**config.mk**
```make
export PLATFORM = ihp-sg13g2
export DESIGN_NAME = aes_roundtrip_sequencer_flat
export DESIGN_NICKNAME = d
export VERILOG_FILES = /design/src/rtl/aes_tb_pkg.sv /design/src/rtl/aes_roundtrip_sequencer_if.sv /design/src/rtl/aes_roundtrip_sequencer_lfsr.sv /design/src/rtl/aes_roundtrip_sequencer.sv /design/src/flat_wrapper.sv
export SDC_FILE = /design/constraint.sdc
export NUM_CORES = 2
export LEC_CHECK = 0
export BUFFER_PORTS_ARGS = -buffer_cell sg13g2_buf_2
export CAP_MARGIN = 25
export CORE_MARGIN = 17
export CORE_UTILIZATION = 50
export CTS_BUF_LIST = sg13g2_buf_4 sg13g2_buf_8
export DETAILED_ROUTE_END_ITERATION = 6
export GPL_TIMING_DRIVEN = 0
export PLACE_DENSITY = 0.75
export SYNTH_ARGS = -nofsm -noshare
export SYNTH_HDL_FRONTEND = slang
export SYNTH_SLANG_ARGS = --single-unit
```
**constraint.sdc**
```tcl
create_clock -name clk -period 3.15 [get_ports clk]
set_clock_uncertainty 0.2 [all_clocks]
set_input_delay 0.315 -clock clk [delete_from_list [all_inputs] [get_ports clk]]
set_output_delay 0.315 -clock clk [all_outputs]
set_load 0.05 [all_outputs]
```
**src/rtl/aes_tb_pkg.sv**
```systemverilog
// Shared types, constants and helpers for the AES round-trip stimulus/checker engine.
package aes_tb_pkg;

    typedef logic         ulogic1;
    typedef logic [127:0] ulogic128;
    typedef logic [255:0] ulogic256;

    typedef enum logic [1:0] {
        KEY_AES128     = 2'd0,
        KEY_AES192     = 2'd1,
        KEY_AES256     = 2'd2,
        KEY_AES256_ALT = 2'd3
    } key_mode_t;

    typedef enum logic [3:0] {
        S_IDLE     = 4'd0,
        S_GEN      = 4'd1,
        S_KEY      = 4'd2,
        S_ENC_REQ  = 4'd3,
        S_ENC_WAIT = 4'd4,
        S_DEC_REQ  = 4'd5,
        S_DEC_WAIT = 4'd6,
        S_CHECK    = 4'd7,
        S_DONE     = 4'd8
    } seq_state_t;

    localparam logic [31:0] SEED_DEFAULT = 32'h1;
    localparam int          GEN_WORDS    = 12;

    // Galois form: shift right, fold the taps back in when the bit shifted out is 1.
    function automatic logic [31:0] lfsr_next(input logic [31:0] value, input logic [31:0] poly);
        logic [31:0] result;
        result = value >> 1;
        if (value[0]) begin
            result = result ^ poly;
        end
        return result;
    endfunction

    function automatic ulogic256 mask_key(input ulogic256 key, input key_mode_t mode);
        ulogic256 result;
        result = key;
        case (mode)
            KEY_AES128: result[127:0] = '0;
            KEY_AES192: result[63:0]  = '0;
            default:    result        = key;
        endcase
        return result;
    endfunction

endpackage

```
**src/rtl/aes_roundtrip_sequencer_if.sv**
```systemverilog
// Key-load, request and response channels between the sequencer and the AES core.
interface aes_roundtrip_sequencer_if;
    import aes_tb_pkg::*;

    ulogic1      key_valid;
    ulogic1      key_ready;
    ulogic256    key_out;
    logic [1:0]  key_len;
    ulogic1      req_valid;
    ulogic1      req_ready;
    ulogic1      req_decrypt;
    ulogic128    req_data;
    ulogic1      resp_valid;
    ulogic128    resp_data;

    modport master (
        output key_valid, key_out, key_len, req_valid, req_decrypt, req_data,
        input  key_ready, req_ready, resp_valid, resp_data
    );

    modport slave (
        input  key_valid, key_out, key_len, req_valid, req_decrypt, req_data,
        output key_ready, req_ready, resp_valid, resp_data
    );

endinterface

```
**src/rtl/aes_roundtrip_sequencer_lfsr.sv**
```systemverilog
// 32-bit Galois LFSR used as the stimulus source; a zero seed is replaced by the default seed.
module aes_lfsr32
    import aes_tb_pkg::*;
#(
    parameter logic [31:0] LFSR_POLY = 32'h80200003
) (
    input  logic        clk,
    input  logic        resetH,
    input  logic        load,
    input  logic [31:0] load_value,
    input  logic        step,
    output logic [31:0] value
);

    always_ff @(posedge clk) begin
        if (resetH) begin
            value <= SEED_DEFAULT;
        end else if (load) begin
            value <= (load_value == 32'h0) ? SEED_DEFAULT : load_value;
        end else if (step) begin
            value <= lfsr_next(value, LFSR_POLY);
        end
    end

endmodule

```
**src/rtl/aes_roundtrip_sequencer.sv**
```systemverilog
// Self-contained AES stimulus/checker: generates key and plaintext, encrypts, decrypts, compares.
module aes_roundtrip_sequencer
    import aes_tb_pkg::*;
#(
    parameter int          NUM_VEC_W = 16,
    parameter int          TIMEOUT   = 1024,
    parameter logic [31:0] LFSR_POLY = 32'h80200003
) (
    input  logic                  clk,
    input  logic                  resetH,
    input  logic                  start,
    input  logic                  abort,
    input  logic [NUM_VEC_W-1:0]  num_vectors,
    input  logic [1:0]            key_mode,
    input  logic [31:0]           seed,
    aes_roundtrip_sequencer_if.master bus,
    output logic                  busy,
    output logic                  done,
    output logic [NUM_VEC_W-1:0]  pass_count,
    output logic [NUM_VEC_W-1:0]  fail_count,
    output logic [NUM_VEC_W-1:0]  first_fail_idx,
    output logic                  timeout_err,
    output logic                  protocol_err
);

    localparam int WAIT_W = $clog2(TIMEOUT + 1);

    seq_state_t           state, next_state;
    logic [3:0]           gen_cnt;
    logic [383:0]         gen_buf;
    key_mode_t            key_len_q;
    logic [NUM_VEC_W-1:0] num_vec_q;
    logic [NUM_VEC_W-1:0] vec_idx;
    logic [WAIT_W-1:0]    wait_cnt;
    ulogic128             ct_q;
    ulogic128             dec_q;
    logic                 key_valid_q;
    logic [31:0]          lfsr_value;
    logic                 lfsr_load;
    logic                 lfsr_step;

    ulogic128 plaintext;
    logic     in_wait;
    logic     wait_expired;
    logic     last_vec;
    logic     check_pass;
    logic     run_start;

    assign plaintext    = gen_buf[127:0];
    assign in_wait      = (state == S_ENC_WAIT) || (state == S_DEC_WAIT);
    assign wait_expired = in_wait && !bus.resp_valid && (wait_cnt == WAIT_W'(TIMEOUT - 1));
    assign last_vec     = ({1'b0, vec_idx} + 1'b1) == {1'b0, num_vec_q};
    assign check_pass   = (dec_q == plaintext) && (ct_q != plaintext);
    assign run_start    = (state == S_IDLE) && start && !abort;

    aes_lfsr32 #(.LFSR_POLY(LFSR_POLY)) u_lfsr (
        .clk        (clk),
        .resetH     (resetH),
        .load       (lfsr_load),
        .load_value (seed),
        .step       (lfsr_step),
        .value      (lfsr_value)
    );

    always_ff @(posedge clk) begin
        if (resetH) begin
            state <= S_IDLE;
        end else begin
            state <= next_state;
        end
    end

    // Abort overrides every transition, including a start sampled in the same cycle.
    always_comb begin
        next_state = state;
        lfsr_load  = 1'b0;
        lfsr_step  = 1'b0;
        case (state)
            S_IDLE: begin
                if (start) begin
                    lfsr_load  = 1'b1;
                    next_state = (num_vectors == '0) ? S_DONE : S_GEN;
                end
            end
            S_GEN: begin
                lfsr_step = 1'b1;
                if (gen_cnt == 4'(GEN_WORDS - 1)) begin
                    next_state = S_KEY;
                end
            end
            S_KEY: begin
                if (key_valid_q && bus.key_ready) begin
                    next_state = S_ENC_REQ;
                end
            end
            S_ENC_REQ: begin
                if (bus.req_ready) begin
                    next_state = S_ENC_WAIT;
                end
            end
            S_ENC_WAIT: begin
                if (bus.resp_valid) begin
                    next_state = S_DEC_REQ;
                end else if (wait_expired) begin
                    next_state = S_DONE;
                end
            end
            S_DEC_REQ: begin
                if (bus.req_ready) begin
                    next_state = S_DEC_WAIT;
                end
            end
            S_DEC_WAIT: begin
                if (bus.resp_valid) begin
                    next_state = S_CHECK;
                end else if (wait_expired) begin
                    next_state = S_DONE;
                end
            end
            S_CHECK:  next_state = last_vec ? S_DONE : S_GEN;
            S_DONE:   next_state = S_IDLE;
            default:  next_state = S_IDLE;
        endcase
        if (abort) begin
            next_state = S_IDLE;
            lfsr_load  = 1'b0;
            lfsr_step  = 1'b0;
        end
    end

    always_comb begin
        bus.req_valid   = 1'b0;
        bus.req_decrypt = 1'b0;
        bus.req_data    = '0;
        case (state)
            S_ENC_REQ: begin
                bus.req_valid = 1'b1;
                bus.req_data  = plaintext;
            end
            S_DEC_REQ: begin
                bus.req_valid   = 1'b1;
                bus.req_decrypt = 1'b1;
                bus.req_data    = ct_q;
            end
            default: begin
                bus.req_valid = 1'b0;
            end
        endcase
    end

    assign bus.key_valid = key_valid_q;
    assign bus.key_out   = mask_key(gen_buf[383:128], key_len_q);
    assign bus.key_len   = key_len_q;

    // key_valid is registered so it rises one cycle after the last GEN word lands.
    always_ff @(posedge clk) begin
        if (resetH) begin
            gen_cnt        <= '0;
            gen_buf        <= '0;
            key_len_q      <= KEY_AES128;
            num_vec_q      <= '0;
            vec_idx        <= '0;
            wait_cnt       <= '0;
            ct_q           <= '0;
            dec_q          <= '0;
            key_valid_q    <= 1'b0;
            busy           <= 1'b0;
            done           <= 1'b0;
            pass_count     <= '0;
            fail_count     <= '0;
            first_fail_idx <= '0;
            timeout_err    <= 1'b0;
            protocol_err   <= 1'b0;
        end else begin
            gen_cnt     <= (state == S_GEN) ? gen_cnt + 4'd1 : 4'd0;
            wait_cnt    <= (in_wait && !abort) ? wait_cnt + 1'b1 : '0;
            key_valid_q <= (state == S_KEY) && !abort && !(key_valid_q && bus.key_ready);
            busy        <= !(next_state == S_IDLE || next_state == S_DONE);

            if (state == S_GEN) begin
                gen_buf <= {gen_buf[351:0], lfsr_next(lfsr_value, LFSR_POLY)};
            end
            if (state == S_ENC_WAIT && bus.resp_valid && !abort) begin
                ct_q <= bus.resp_data;
            end
            if (state == S_DEC_WAIT && bus.resp_valid && !abort) begin
                dec_q <= bus.resp_data;
            end

            if (run_start) begin
                key_len_q      <= key_mode_t'(key_mode);
                num_vec_q      <= num_vectors;
                vec_idx        <= '0;
                pass_count     <= '0;
                fail_count     <= '0;
                first_fail_idx <= '0;
                timeout_err    <= 1'b0;
                protocol_err   <= 1'b0;
                done           <= 1'b0;
            end

            if (state == S_CHECK && !abort) begin
                vec_idx <= vec_idx + 1'b1;
                if (check_pass) begin
                    pass_count <= (&pass_count) ? pass_count : pass_count + 1'b1;
                end else begin
                    fail_count <= (&fail_count) ? fail_count : fail_count + 1'b1;
                    if (fail_count == '0) begin
                        first_fail_idx <= vec_idx;
                    end
                end
            end

            if (wait_expired && !abort) begin
                timeout_err <= 1'b1;
            end
            if (bus.resp_valid && !in_wait) begin
                protocol_err <= 1'b1;
            end
            if (next_state == S_DONE && state != S_DONE) begin
                done <= 1'b1;
            end
        end
    end

endmodule

```
**src/flat_wrapper.sv**
```systemverilog
// flat-port wrapper written by rule: the top's interface ports become plain ports
module aes_roundtrip_sequencer_flat import aes_tb_pkg::*;
#(
    parameter int          NUM_VEC_W = 16,
    parameter int          TIMEOUT   = 1024,
    parameter logic [31:0] LFSR_POLY = 32'h80200003
)
  (clk, resetH, start, abort, num_vectors, key_mode, seed, busy, done, pass_count, fail_count, first_fail_idx, timeout_err, protocol_err, bus_key_valid, bus_key_out, bus_key_len, bus_req_valid, bus_req_decrypt, bus_req_data, bus_key_ready, bus_req_ready, bus_resp_valid, bus_resp_data);
  aes_roundtrip_sequencer_if bus_i ();
  input  logic clk;
  input  logic resetH;
  input  logic start;
  input  logic abort;
  input  logic [NUM_VEC_W-1:0] num_vectors;
  input  logic [1:0] key_mode;
  input  logic [31:0] seed;
  output logic busy;
  output logic done;
  output logic [NUM_VEC_W-1:0] pass_count;
  output logic [NUM_VEC_W-1:0] fail_count;
  output logic [NUM_VEC_W-1:0] first_fail_idx;
  output logic timeout_err;
  output logic protocol_err;
  output wire logic [$bits(bus_i.key_valid)-1:0] bus_key_valid;
  output wire logic [$bits(bus_i.key_out)-1:0] bus_key_out;
  output wire logic [$bits(bus_i.key_len)-1:0] bus_key_len;
  output wire logic [$bits(bus_i.req_valid)-1:0] bus_req_valid;
  output wire logic [$bits(bus_i.req_decrypt)-1:0] bus_req_decrypt;
  output wire logic [$bits(bus_i.req_data)-1:0] bus_req_data;
  input wire logic [$bits(bus_i.key_ready)-1:0] bus_key_ready;
  input wire logic [$bits(bus_i.req_ready)-1:0] bus_req_ready;
  input wire logic [$bits(bus_i.resp_valid)-1:0] bus_resp_valid;
  input wire logic [$bits(bus_i.resp_data)-1:0] bus_resp_data;
  assign bus_key_valid = bus_i.key_valid;
  assign bus_key_out = bus_i.key_out;
  assign bus_key_len = bus_i.key_len;
  assign bus_req_valid = bus_i.req_valid;
  assign bus_req_decrypt = bus_i.req_decrypt;
  assign bus_req_data = bus_i.req_data;
  assign bus_i.key_ready = bus_key_ready;
  assign bus_i.req_ready = bus_req_ready;
  assign bus_i.resp_valid = bus_resp_valid;
  assign bus_i.resp_data = bus_resp_data;
  aes_roundtrip_sequencer #(.NUM_VEC_W(NUM_VEC_W), .TIMEOUT(TIMEOUT), .LFSR_POLY(LFSR_POLY)) u_core (.clk(clk), .resetH(resetH), .start(start), .abort(abort), .num_vectors(num_vectors), .key_mode(key_mode), .seed(seed), .bus(bus_i), .busy(busy), .done(done), .pass_count(pass_count), .fail_count(fail_count), .first_fail_idx(first_fail_idx), .timeout_err(timeout_err), .protocol_err(protocol_err));
endmodule
```
==> reports/qor.csv <==
metric;value;unit
CP arrival;3.14;ns
max-capacitance violation count;0;
final worst path period need;3.06;ns
worst hold slack;0.0913;ns
Die ar.;175000;um^2
DRC;0;
Syn Inst Count;4786;
Design Power;20.1;mW
GR Util All Layers;16.2;%
pre-CTS setup slack;-0.366;ns
Clock Tree Buf Depth;3;
Util after Layout;63.8;%
failing checks;max-fanout violations;
CP Max Fanout;8;
Num CTS Buffers;115;
Detailed Place HPWL;187000;um
Area Overhead vs Synth;26.6;%
Hold Crit Class;reg2reg;
worst rel slew slack;81.9;%
setup TNS;0;ns
routed wire length;227000;um
Fin. Hold Viols;0;
vias post-DR;40200;
Tapcells;0;
WS Path Type;reg2reg;
area leader, netlist;dfrbpq_1;
Die X;419;um
area fraction of the dominant cell type after synthesis;51.5;%
max-fanout violation count;1;
placed insts;6492;
clk sink count;778;
most frequent cells in the layout;nand2_1 (1364), dfrbpq_1 (778), tiehi (778);
status;complete, but fails checks;
clk root buf;buf_8;
antenna violations before repair;7;
CP Capture Type;flop;
register area share after synthesis;51.5;%
worst skew pair latency;0.41;ns
type of origin of the critical path;flop;
RSZ-0062 raised after global routing;no;
most common cell after layout, fill and taps aside;nand2_1;
Ports;626;
post-synth cell types;37;
num rows;101;
pin count of the biggest net entering global routing;17;
achievable clock frequency;0.327;GHz
via/cell ratio;5.91;
Placement Cell Area;87600;um^2
Synth area leaders;dfrbpq_1 (51%), nand2_1 (13%), a21oi_1 (8.5%);
#FFs+latches synth;778;
Slew Viols, Final;0;
routed len/inst;33.4;um
synth warn;1;
Initial DRC Count;3708;
worst-margin pin slew;0.455;ns
Std-Cell Core Area;147000;um^2
count of final setup violators;0;
# fillers;7529;
Die Y;419;um
Period Utilization, post-route;97.2;%
Leak;3810;nW
H-Tree Depth;4;
first-pass GRT wire length;320000;um
area of the mapped netlist;74000;um^2
final setup margin;0.0897;ns
power density over the cells;215;nW/um^2
CTS tree;built;
nets;6979;
Buffers on Ports;622;
Req. time, crit path;3.23;ns
final instance area;93700;um^2
TritonRoute pass-1 iters;5;
share of cells above drive strength 1;14.1;%
grt total ovfl;0;
vias in the first global route;38900;
Starting Density;50.4;%
Non-Filler Instances;6810;
routability cong.;0.613;
VDD IR max;7.87;mV
Syn Area/Cell;15.5;um^2
antenna viol nets, final;0;
Clock transition at path regs;0.04;ns
## power by group
group,internal [mW],switching (mW)
clock,3.01,2.62
sequential,13.4,0.0245
combinational,0.377,0.667
total,16.8,3.31
## path summary, 6_finish.rpt
path | start | slack, ns | endpoint | cells past startpoint
min | u_core.gen_buf[363] | 0.09 | u_core.gen_buf[363] | 2
max | u_core.gen_buf[119] | 0.09 | u_core.first_fail_idx[14] | 15
max reg2reg | u_core.gen_buf[119] | 0.09 | u_core.first_fail_idx[14] | 15
min reg2reg | u_core.gen_buf[363] | 0.09 | u_core.gen_buf[363] | 2
## synth_stat cells (all sizes together)
cell type / number
or2: 10
or3: 4
xnor2: 169
dfrbpq: 778
nor2b: 84
o21ai: 58
nand3: 25
tiehi: 1
a22oi: 138
and4: 10
and2: 104
nor4: 65
a21o: 10
mux2: 50
nand3b: 8
a221oi: 5
dlygate4sd2: 3
nand2b: 7
nand2: 1364
nor3: 59
and3: 10
inv: 164
nor2: 142
xor2: 119
buf: 631
nand4: 73
or4: 4
a21oi: 691
## what timing repair did
action,4_1_cts,5_1_grt
endpoints found under the hold margin,309,1
setup buffers,2,1
gates cloned,0,0
resized for setup,12,9
pin swaps,7,13
setup endpoints to repair,47,40
hold buffers,180,1
## flip-flops by register name, summed over array words and instances, names as in the netlist
register	cells
u_core.gen_buf	384
u_core.ct_q	128
u_core.dec_q	128
u_core.u_lfsr.value	32
u_core.fail_count	16
u_core.first_fail_idx	16
u_core.num_vec_q	16
u_core.pass_count	16
u_core.vec_idx	16
u_core.wait_cnt	11
u_core.gen_cnt	4
u_core.state	4
u_core.bus.key_len	2
u_core.bus.key_valid	1
u_core.busy	1
u_core.done	1
u_core.protocol_err	1
u_core.timeout_err	1
## cell type report
class | instances | area, um^2 | area share, %
plain buffers | 634 | 5840 | 6.23
multi-input cells | 3209 | 29300 | 31.2
clock buffers | 129 | 3040 | 3.25
repair buffers | 1114 | 10900 | 11.6
tie cells | 778 | 5650 | 6.03
clock inverters | 3 | 21.8 | 0.0232
inverters | 164 | 894 | 0.955
diodes | 1 | 5.44 | 0.00581
flip-flops and latches | 778 | 38100 | 40.7
## layer usage
layer   global-route usage, %  routed length (um)
Metal2                   38.7              105000
Metal3                   25.5               98900
Metal4                   1.82               21000
Metal5                  0.265                1870
## worst max-delay path, stage by stage (launching register included)
cell,delay [ns]
dfrbpq_1,0.18
buf_4,0.10
xnor2_1,0.32
nand4_1,0.34
nor4_1,0.28
nand4_1,0.19
nor2_2,0.21
buf_8,0.13
buf_2,0.13
o21ai_1,0.13
buf_1,0.10
nor2_2,0.07
buf_8,0.11
buf_16,0.08
buf_2,0.14
mux2_1,0.20
## cell families (layout without fill, tap and decap cells)
group                  count (synthesis)  in the layout  synth area share, %
buffers and inverters                798           2044                 9.09
other                                  1            779              0.00980
multiplexers                          50             50                 1.24
XOR/XNOR                             288            288                 5.65
flip-flops                           778            778                 51.5
AND/OR/NAND/NOR                     1969           1969                 21.1
AO/OA/AOI/OAI                        902            902                 11.5
Power figures use the tool's default switching activity.
